$ cat src/rtl/avalon_bus_arbiter.sv
// Two-master / one-slave Avalon-MM arbiter sharing one RAM port between the
// instruction-fetch master (m0) and the load/store data master (m1).
// One transaction per grant; the grant is held through slave waitrequest stalls,
// and every transaction is followed by one idle cycle.
// Default policy: fixed priority, the data port (m1) wins ties.
// Optional macro ARB_ROUND_ROBIN_EN: ties go to the master that did not own
// the last completed transaction.
module avalon_bus_arbiter #(
  parameter int unsigned ADDR_W = 32,
  parameter int unsigned DATA_W = 32,
  parameter int unsigned BE_W   = 4
) (
  input  logic              clk,
  input  logic              reset,
  // Master 0: instruction fetch
  input  logic [ADDR_W-1:0] m0_address,
  input  logic              m0_read,
  input  logic              m0_write,
  input  logic [DATA_W-1:0] m0_writedata,
  input  logic [BE_W-1:0]   m0_byteenable,
  output logic [DATA_W-1:0] m0_readdata,
  output logic              m0_waitrequest,
  // Master 1: load/store data
  input  logic [ADDR_W-1:0] m1_address,
  input  logic              m1_read,
  input  logic              m1_write,
  input  logic [DATA_W-1:0] m1_writedata,
  input  logic [BE_W-1:0]   m1_byteenable,
  output logic [DATA_W-1:0] m1_readdata,
  output logic              m1_waitrequest,
  // Slave: RAM
  output logic [ADDR_W-1:0] s_address,
  output logic              s_read,
  output logic              s_write,
  output logic [DATA_W-1:0] s_writedata,
  output logic [BE_W-1:0]   s_byteenable,
  input  logic [DATA_W-1:0] s_readdata,
  input  logic              s_waitrequest,
  // Status
  output logic [1:0]        grant,
  output logic              busy
);

  typedef enum logic [1:0] {
    StIdle = 2'd0,
    StGnt0 = 2'd1,
    StGnt1 = 2'd2
  } state_t;

  state_t state_q;
  logic   m0_req;
  logic   m1_req;
  logic   pick_m1;

  assign m0_req = m0_read | m0_write;
  assign m1_req = m1_read | m1_write;

`ifdef ARB_ROUND_ROBIN_EN
  // 0 = m0, 1 = m1; only completed transactions update it.
  logic last_owner_q;

  // On a tie m1 wins only when m0 owned the last completed transaction.
  assign pick_m1 = m1_req & (~m0_req | ~last_owner_q);
`else
  assign pick_m1 = m1_req;
`endif

  // Arbitration FSM with registered grant/busy; both completion and abandon
  // return to idle, which provides the inter-transaction bubble.
  always_ff @(posedge clk) begin
    if (reset) begin
      state_q <= StIdle;
      grant   <= 2'b00;
      busy    <= 1'b0;
`ifdef ARB_ROUND_ROBIN_EN
      last_owner_q <= 1'b1;
`endif
    end else begin
      unique case (state_q)
        StIdle: begin
          if (pick_m1) begin
            state_q <= StGnt1;
            grant   <= 2'b10;
            busy    <= 1'b1;
          end else if (m0_req) begin
            state_q <= StGnt0;
            grant   <= 2'b01;
            busy    <= 1'b1;
          end
        end
        StGnt0: begin
          if (!m0_req || !s_waitrequest) begin
            state_q <= StIdle;
            grant   <= 2'b00;
            busy    <= 1'b0;
`ifdef ARB_ROUND_ROBIN_EN
            // Inside this branch m0_req implies a completed access.
            if (m0_req) last_owner_q <= 1'b0;
`endif
          end
        end
        StGnt1: begin
          if (!m1_req || !s_waitrequest) begin
            state_q <= StIdle;
            grant   <= 2'b00;
            busy    <= 1'b0;
`ifdef ARB_ROUND_ROBIN_EN
            if (m1_req) last_owner_q <= 1'b1;
`endif
          end
        end
        default: begin
          state_q <= StIdle;
          grant   <= 2'b00;
          busy    <= 1'b0;
        end
      endcase
    end
  end

  // Slave-side mux and per-master stall; the non-owner is always stalled.
  always_comb begin
    s_address      = '0;
    s_read         = 1'b0;
    s_write        = 1'b0;
    s_writedata    = '0;
    s_byteenable   = '0;
    m0_waitrequest = 1'b1;
    m1_waitrequest = 1'b1;
    unique case (state_q)
      StGnt0: begin
        s_address      = m0_address;
        s_read         = m0_read;
        s_write        = m0_write;
        s_writedata    = m0_writedata;
        s_byteenable   = m0_byteenable;
        m0_waitrequest = s_waitrequest;
      end
      StGnt1: begin
        s_address      = m1_address;
        s_read         = m1_read;
        s_write        = m1_write;
        s_writedata    = m1_writedata;
        s_byteenable   = m1_byteenable;
        m1_waitrequest = s_waitrequest;
      end
      default: ;
    endcase
  end

  // Read data is broadcast; each master qualifies it with its own waitrequest.
  assign m0_readdata = s_readdata;
  assign m1_readdata = s_readdata;

endmodule

$ cat config.mk
export PLATFORM = ihp-sg13g2
export DESIGN_NAME = avalon_bus_arbiter
export DESIGN_NICKNAME = d
export VERILOG_FILES = /design/src/rtl/avalon_bus_arbiter.sv
export SDC_FILE = /design/constraint.sdc
export NUM_CORES = 1
export LEC_CHECK = 0
export ABC_AREA = 1
export ABC_CLOCK_PERIOD_IN_PS = 2000
export BUFFER_PORTS_ARGS = -buffer_cell sg13g2_buf_2
export CELL_PAD_IN_SITES_DETAIL_PLACEMENT = 0
export CELL_PAD_IN_SITES_GLOBAL_PLACEMENT = 2
export CORE_UTILIZATION = 11
export CTS_BUF_LIST = sg13g2_buf_8
export CTS_CLUSTER_DIAMETER = 60
export DETAILED_ROUTE_END_ITERATION = 8
export GPL_ROUTABILITY_DRIVEN = 0
export PLACE_DENSITY = 0.95
export SYNTH_ARGS = -nofsm -noshare
export SYNTH_HDL_FRONTEND = slang
export SYNTH_SLANG_ARGS = --single-unit
$ cat constraint.sdc
create_clock -name clk -period 2 [get_ports clk]
set_clock_uncertainty 0.05 [all_clocks]
set_input_delay 0.1 -clock clk [delete_from_list [all_inputs] [get_ports clk]]
set_output_delay 0.1 -clock clk [all_outputs]
set_load 0.05 [all_outputs]
==> results of run 1 <==
-- state kept, by name (all words and copies together) (netlist names) --
register,cells
busy,1
state_q,2
-- worst paths after layout --
path | endpoint | depth (start not counted)
max | s_address[2] | 7
min | state_q[1] | 2
max reg2reg | busy | 9
min reg2reg | busy | 2
-- metal layers --
| metal | up-vias | wire length (um) |
|---|---|---|
| Metal1 | 1232 | - |
| Metal2 | 979 | 6840 |
| Metal3 | 23 | 5250 |
| Metal4 | 0 | 79 |
| Metal5 | - | 0 |
-- critical path, stage by stage (launching register included) --
cell and delay, ns:
dfrbpq_1 0.21, inv_2 0.05, nor2_2 0.11, inv_2 0.13
buf_1 0.17, buf_1 0.18, o21ai_1 0.13, buf_2 0.18
-- cells by family after synthesis --
group / count (synthesis) / share of synthesized area, %
AOI/OAI and AO/OA: 74 / 26.4
DFF: 3 / 5.68
and+or+nand+nor: 89 / 26.2
buffers and inverters: 159 / 41.5
other: 1 / 0.281
-- final cells by class --
type | instances | area (um^2)
repair buffers | 242 | 2150
inverters | 80 | 441
clock buffers | 3 | 70.8
multi-input cells | 163 | 1360
fillers | 1766 | 18900
clock inverters | 1 | 5.44
tie cells | 3 | 21.8
flip-flops and latches | 3 | 147
-- power by group --
| part | internal [mW] | switching, mW |
|---|---|---|
| combinational | 0.203 | 0.435 |
| clock | 0.111 | 0.0272 |
| sequential | 0.0891 | 0.00474 |
-- through the flow --
step	std cells	power [mW]	util (%)	instance area, um^2	setup slack (ns)
2_1_floorplan	328	0.630	-	2600	0.704
3_3_place_gp	491	0.741	17.8	4120	0.707
3_5_place_dp	491	0.739	17.8	4120	0.657
4_1_cts	495	0.881	18.2	4190	0.528
5_1_grt	495	0.921	18.2	4190	0.427
6_report	495	0.872	18.2	4190	0.581
-- cells in the mapped netlist, drive strengths merged --
cell type | instances | share of area [%]
nand2 | 83 | 24
buf | 79 | 24
inv | 80 | 17
nand2b | 2 | 0.91
a21oi | 4 | 1.8
o21ai | 70 | 25
nor2 | 4 | 1.4
tiehi | 1 | 0.28
dfrbpq | 3 | 5.7
==> results.yml, run 1 <==
run_status:
  status: "complete, no violations"
yosys:
  synth_seq_area_share_pct: 5.68
  syn_inst: 326
  synthesis.area_um2: 2590
  ys_warn_count: 1
  ys_types: 17
  avgSynthCellArea_um2: 7.94
  synth_seq_cells: 3
setup_path:
  startpoint: "state_q[0]"
  startpoint_type: "register"
  path_class: "register to output port"
  cp-end-kind: "output port"
  required_ns: 1.85
  worstPathMaxFanout: 8
  crit_arrival_ns: 1.27
  r2r_slack_ns: 0.90
  rr_startpoint: "state_q[1]"
detailed_routing:
  drt_iter0_markers: 60
  wire_per_inst_um: 24.6
  viasPerCell: 4.51
  drtPass1Iterations: 4
  drc_errors: 0
  routed_wl_mm: 12.2
  antenna_left: 0
  vias: 2234
global_route:
  top_usage_layer: "Metal2"
  use_metal2_pct: 10.2
  grt_usage_pct: 4.20
  grt_first_pass_wirelength_mm: 17.0
  use_metal3_pct: 6.90
  grtUsagemetal4_pct: 0.113
  grt-ovfl-total: 0
  grt_max_degree: 9
  antenna_found_initial: 0
  grt_pass1_vias: 2349
worst_hold_path:
  hp-class: "input port to register"
  min-delay-start: "reset"
place:
  place.detailed.hpwl_mm: 11.1
  numPortBuffers: 217
clock_tree:
  cts_resized: 0
  htree_levels: 1
  cts_buffer_depth: 2
  hold_buffers: 0
  cts_root_buf: "buf_8"
  cts.clk_slew.worst_paths_ns: 0.02
  clk_latency_ns: 0.12
  cts_tree: "done"
  clkSinkCount: 3
  post-cts-setup-buffers: 0
  numCtsBuffers: 3
flow_run:
  drv_cap: 0
sta:
  setup_viol: 0
  fmax_mhz: 705
  finalSetupTns_ns: 0
  holdWs_ns: 0.0743
  rsz0062_at_grt: "no"
  tightest_slew_ns: 0.181
  maxSlewViolCount: 0
  period_needed_ns: 1.42
  drv_fanout: 0
  hold_violations: 0
  fin_crit_sh_pct: 70.9
  relSlewSlack_pct: 92.8
floorplan:
  io-pin-count: 314
  dieWidth_um: 188
  die-area_um2: 35500
  tapCellCount: 0
  die_h_um: 188
  coreArea_um2: 23100
  fp-row-count: 40
  initial_core_util_pct: 11.2
layout:
  layout_commonest_cell: "buf_2"
  drive_above_1_share_pct: 46.9
  syn_to_final_growth_pct: 62.1
  n_antenna_cell: 0
  finalNetCount: 671
  mostFrequentLayoutCells: "buf_2 (217), nand2_1 (79), inv_1 (78)"
power_and_ir_drop:
  p_leak_nw: 1190
  power_density_nw_per_um2: 208
  vdd.ir_drop.worst_uv: 2520
Power figures use the tool's default switching activity.
==> run 2: changes to the inputs <==
--- a/config.mk
+++ b/config.mk
@@ -6,16 +6,16 @@
 export NUM_CORES = 1
 export LEC_CHECK = 0
 export ABC_AREA = 1
-export ABC_CLOCK_PERIOD_IN_PS = 2000
+export ABC_CLOCK_PERIOD_IN_PS = 1500
 export BUFFER_PORTS_ARGS = -buffer_cell sg13g2_buf_2
 export CELL_PAD_IN_SITES_DETAIL_PLACEMENT = 0
 export CELL_PAD_IN_SITES_GLOBAL_PLACEMENT = 2
-export CORE_UTILIZATION = 11
+export CORE_UTILIZATION = 10
 export CTS_BUF_LIST = sg13g2_buf_8
 export CTS_CLUSTER_DIAMETER = 60
 export DETAILED_ROUTE_END_ITERATION = 8
 export GPL_ROUTABILITY_DRIVEN = 0
-export PLACE_DENSITY = 0.95
+export PLACE_DENSITY = 0.89
 export SYNTH_ARGS = -nofsm -noshare
 export SYNTH_HDL_FRONTEND = slang
 export SYNTH_SLANG_ARGS = --single-unit
==> constraint.sdc (replaced) <==
create_clock -name clk -period 1.5 [get_ports clk]
set_clock_uncertainty 0.05 [all_clocks]
set_input_delay 0.075 -clock clk [delete_from_list [all_inputs] [get_ports clk]]
set_output_delay 0.075 -clock clk [all_outputs]
set_load 0.05 [all_outputs]
==> results.yml, run 2 (synthesis gave the netlist of run 1 again) <==
clock_tree:
  cts_root_buf: "buf_8"
  cts.clk_slew.worst_paths_ns: 0.02
  clk_latency_ns: 0.12
  cts_buffer_depth: 2
  htree_levels: 1
  cts_tree: "done"
  numCtsBuffers: 3
  clkSinkCount: 3
setup_path:
  startpoint_type: "register"
  worstPathMaxFanout: 8
  slowest_delay_ns: 0.22
  crit_cells: 8
  required_ns: 1.37
  rr_startpoint: "state_q[1]"
  startpoint: "state_q[0]"
  cp-endpoint: "s_writedata[29]"
  path_class: "register to output port"
  critical_path.cell_chain: "inv_2 > nor2_2 > inv_2 > buf_8 > buf_2 > buf_1 > o21ai_1 > buf_2"
  crit_arrival_ns: 1.22
  cp_slowest_cell: "dfrbpq_1"
  crit_buf_inv: 6
  cp-end-kind: "output port"
  r2r-end: "busy"
  r2r_slack_ns: 0.50
  ff2ff_path_depth: 8
  critical-path-top-delay-family: "buffers and inverters"
place:
  place.detailed.hpwl_mm: 10.7
  dp.cells: 494
  numPortBuffers: 217
  dp_slack_ns: 0.253
  post_dp_cell_area_um2: 4200
layout:
  regMostFlops: "state_q"
  layout_commonest_cell: "buf_2"
  n_antenna_cell: 0
  reg_top3: "state_q (2), busy (1)"
  design_area_um2: 4280
  finalNetCount: 674
  stdcell_count: 498
  drive_above_1_share_pct: 48.0
  largest_reg_flops: 2
  syn_to_final_growth_pct: 65.6
  fin_util_pct: 16.8
  mostFrequentLayoutCells: "buf_2 (219), nand2_1 (79), inv_1 (78)"
detailed_routing:
  antenna_left: 0
  wire_per_inst_um: 23.9
  viasPerCell: 4.45
  drc_errors: 0
  metal4_length_um: 68
  vias: 2218
  routed_wl_mm: 11.9
  drt_iter0_markers: 68
  route.metal3.wl_mm: 4.97
  wl_metal2_mm: 6.86
  drtPass1Iterations: 4
flow_run:
  drv_cap: 0
sta:
  rsz0062_at_grt: "no"
  fin_crit_sh_pct: 89.5
  period_needed_ns: 1.34
  drv_fanout: 0
  maxSlewViolCount: 0
  hold_violations: 0
  relSlewSlack_pct: 91.8
  setup_ws_ns: 0.158
  fmax_mhz: 745
  tightest_slew_ns: 0.207
  holdWs_ns: 0.0445
  setup_viol: 0
  finalSetupTns_ns: 0
power_and_ir_drop:
  p_leak_nw: 1340
  power_density_nw_per_um2: 276
  p_comb_share_pct: 73.6
  internal_power_uw: 557
  p_seq_share_pct: 10.5
  p_total_mw: 1.18
  clkPwrFrac_pct: 15.8
  power_switching_uw: 625
  swShare_pct: 52.8
  vdd.ir_drop.worst_uv: 2410
floorplan:
  io-pin-count: 314
  fp-row-count: 42
  coreArea_um2: 25500
  tapCellCount: 0
  die_h_um: 196
  dieWidth_um: 196
  die-area_um2: 38400
  initial_core_util_pct: 10.2
global_route:
  grt_pass1_vias: 2338
  grt-ovfl-total: 0
  grt_usage_pct: 3.87
  grt_first_pass_wirelength_mm: 16.7
  grt_max_degree: 9
  antenna_found_initial: 0
worst_hold_path:
  hp-class: "input port to register"
run_status:
  status: "complete, no violations"
## run 2: changes by cell type in the layout (fill, tap and decap cells not counted)
cell,previous run,this run
buf_4,0,2
buf_1,25,21
buf_2,217,219
buf_8,3,6
## run 2: layout make-up
class / count / area [um^2]
Fill cell: 1929 / 21200
Clock buffer: 3 / 70.8
Multi-Input combinational cell: 163 / 1360
Tie cell: 3 / 21.8
Clock inverter: 1 / 5.44
Inverter: 80 / 441
Timing Repair Buffer: 245 / 2240
Sequential cell: 3 / 147
## run 2: repair_timing
action,4_1_cts,5_1_grt
setup buffers,0,0
setup endpoints to repair,0,1
resized for setup,0,1
endpoints found under the hold margin,0,0
hold buffers,0,0
## run 2: worst min-delay path by stage
stage	endpoint	depth (start not counted)	from
finish	state_q[1]	2	reset
global route	state_q[1]	2	reset
CTS	state_q[1]	2	reset
detailed placement	m0_readdata[5]	0	s_readdata[5]
global placement	m0_readdata[5]	0	s_readdata[5]
floorplan	busy	1	reset
## run 2: power by group through the flow
| stage | clock (mW) | combinational (mW) | sequential (mW) |
|---|---|---|---|
| 6_report | 0.187 | 0.872 | 0.125 |
| 5_1_grt | 0.194 | 0.935 | 0.125 |
| 4_1_cts | 0.190 | 0.881 | 0.125 |
| 3_5_place_dp | 0 | 0.879 | 0.125 |
| 3_3_place_gp | 0 | 0.882 | 0.125 |
| 2_1_floorplan | 0 | 0.702 | 0.138 |
## run 2: per-layer routing
metal | vias up | part of all wire, % | global-route usage, %
Metal1 | 1241 | - | -
Metal2 | 953 | 58 | 9.64
Metal3 | 24 | 42 | 6.15
Metal4 | 0 | 0.57 | 0.0811
Metal5 | - | 0 | 0
## run 2: worst reg2reg max path, stage delays in order (launching register included)
cell and delay [ns]:
dfrbpq_1 0.23, inv_2 0.05, nor2_2 0.17, nand2_1 0.10
nand2_1 0.06, nand2_2 0.06, nand2_2 0.06, nand2_2 0.05
a21oi_2 0.06
==> run 3: changes to the inputs <==
==> constraint.sdc (replaced) <==
create_clock -name clk -period 1.5 [get_ports clk]
set_clock_uncertainty 0.05 [all_clocks]
set_input_delay 0.225 -clock clk [delete_from_list [all_inputs] [get_ports clk]]
set_output_delay 0.225 -clock clk [all_outputs]
set_load 0.05 [all_outputs]
==> results.yml, run 3 (synthesis gave the netlist of run 1 again) <==
run_status:
  status: "complete, no violations"
sta:
  finalSetupTns_ns: 0
  rsz0062_at_grt: "no"
  relSlewSlack_pct: 92.7
  maxSlewViolCount: 0
  setup_viol: 0
  fin_crit_sh_pct: 90.1
  drv_fanout: 0
  period_needed_ns: 1.35
  fmax_mhz: 740
  holdWs_ns: 0.194
  setup_ws_ns: 0.148
  tightest_slew_ns: 0.183
  hold_violations: 0
global_route:
  grt_pass1_vias: 2373
  grt_max_degree: 9
  grt_first_pass_wirelength_mm: 17.1
  grt-ovfl-total: 0
  antenna_found_initial: 0
  grt_usage_pct: 3.94
layout:
  layout_commonest_cell: "buf_2"
  n_antenna_cell: 0
  mostFrequentLayoutCells: "buf_2 (215), nand2_1 (79), inv_1 (78)"
  syn_to_final_growth_pct: 65.8
  stdcell_count: 497
  reg_top3: "state_q (2), busy (1)"
  regMostFlops: "state_q"
  drive_above_1_share_pct: 48.7
  largest_reg_flops: 2
  design_area_um2: 4290
  fin_util_pct: 16.9
  finalNetCount: 673
detailed_routing:
  drt_iter0_markers: 90
  wire_per_inst_um: 24.1
  routed_wl_mm: 12.0
  drc_errors: 0
  antenna_left: 0
  vias: 2232
  viasPerCell: 4.49
  drtPass1Iterations: 4
clock_tree:
  cts_tree: "done"
  clkSinkCount: 3
  numCtsBuffers: 3
  cts.clk_slew.worst_paths_ns: 0.02
  cts_root_buf: "buf_8"
  cts_buffer_depth: 2
  clk_latency_ns: 0.12
  htree_levels: 1
floorplan:
  io-pin-count: 314
  dieWidth_um: 196
  tapCellCount: 0
  die_h_um: 196
  die-area_um2: 38400
  fp-row-count: 42
  coreArea_um2: 25500
  initial_core_util_pct: 10.2
setup_path:
  cpMostUsedCell: "buf_2"
  worstPathMaxFanout: 8
  cp-end-kind: "output port"
  rr_startpoint: "state_q[1]"
  required_ns: 1.22
  critical_path.cell_chain: "inv_2 > nor2_2 > buf_4 > buf_1 > buf_2 > nand2_1 > o21ai_1 > buf_2"
  startpoint_type: "register"
  cp_slowest_cell: "dfrbpq_2"
  path_class: "register to output port"
  crit_arrival_ns: 1.08
  slowest_delay_ns: 0.21
  startpoint: "state_q[1]"
flow_run:
  drv_cap: 0
power_and_ir_drop:
  vdd.ir_drop.worst_uv: 9170
  power_density_nw_per_um2: 276
  p_leak_nw: 1330
  p_total_mw: 1.18
place:
  dp_slack_ns: 0.128
  numPortBuffers: 217
  dp.cells: 492
  post_dp_cell_area_um2: 4150
  place.detailed.hpwl_mm: 11.0
worst_hold_path:
  hp-class: "input port to register"
  min-delay-start: "reset"
[run 3: final cells by class]
type / count / area (um^2)
Sequential cell: 3 / 149
Tie cell: 3 / 21.8
Timing Repair Buffer: 244 / 2240
Inverter: 80 / 445
Clock inverter: 1 / 5.44
Fill cell: 1979 / 21200
Clock buffer: 3 / 70.8
Multi-Input combinational cell: 163 / 1360
[run 3: path summary, 6_finish.rpt]
path | endpoint | slack, ns | depth (start not counted)
min | state_q[1] | 0.19 | 2
max reg2reg | busy | 0.37 | 10
max | s_address[12] | 0.15 | 8
min reg2reg | busy | 0.25 | 2
[run 3: worst max-delay path, delay by kind of cell (launching register included)]
kind | cells | cell delay, ns
compound gates | 1 | 0.04
flops | 1 | 0.21
simple gates | 2 | 0.14
buf+inv | 5 | 0.56
[run 3: per-layer routing]
| metal | wire length, um | GRT usage (%) |
|---|---|---|
| Metal5 | 7 | 0 |
| Metal3 | 5140 | 6.39 |
| Metal2 | 6730 | 9.63 |
| Metal4 | 103 | 0.0811 |
[run 3: power breakdown]
group,internal [mW],switching [mW]
Combinational,0.291,0.580
Sequential,0.120,0.00605
Clock,0.148,0.0377
Total,0.559,0.623
[run 3: what timing repair did]
| action | CTS | global route |
|---|---|---|
| setup buffers | 0 | 1 |
| gates resized for setup | 5 | 9 |
| hold buffers | 0 | 0 |
| setup endpoints to repair | 5 | 33 |
| pin swaps | 0 | 1 |
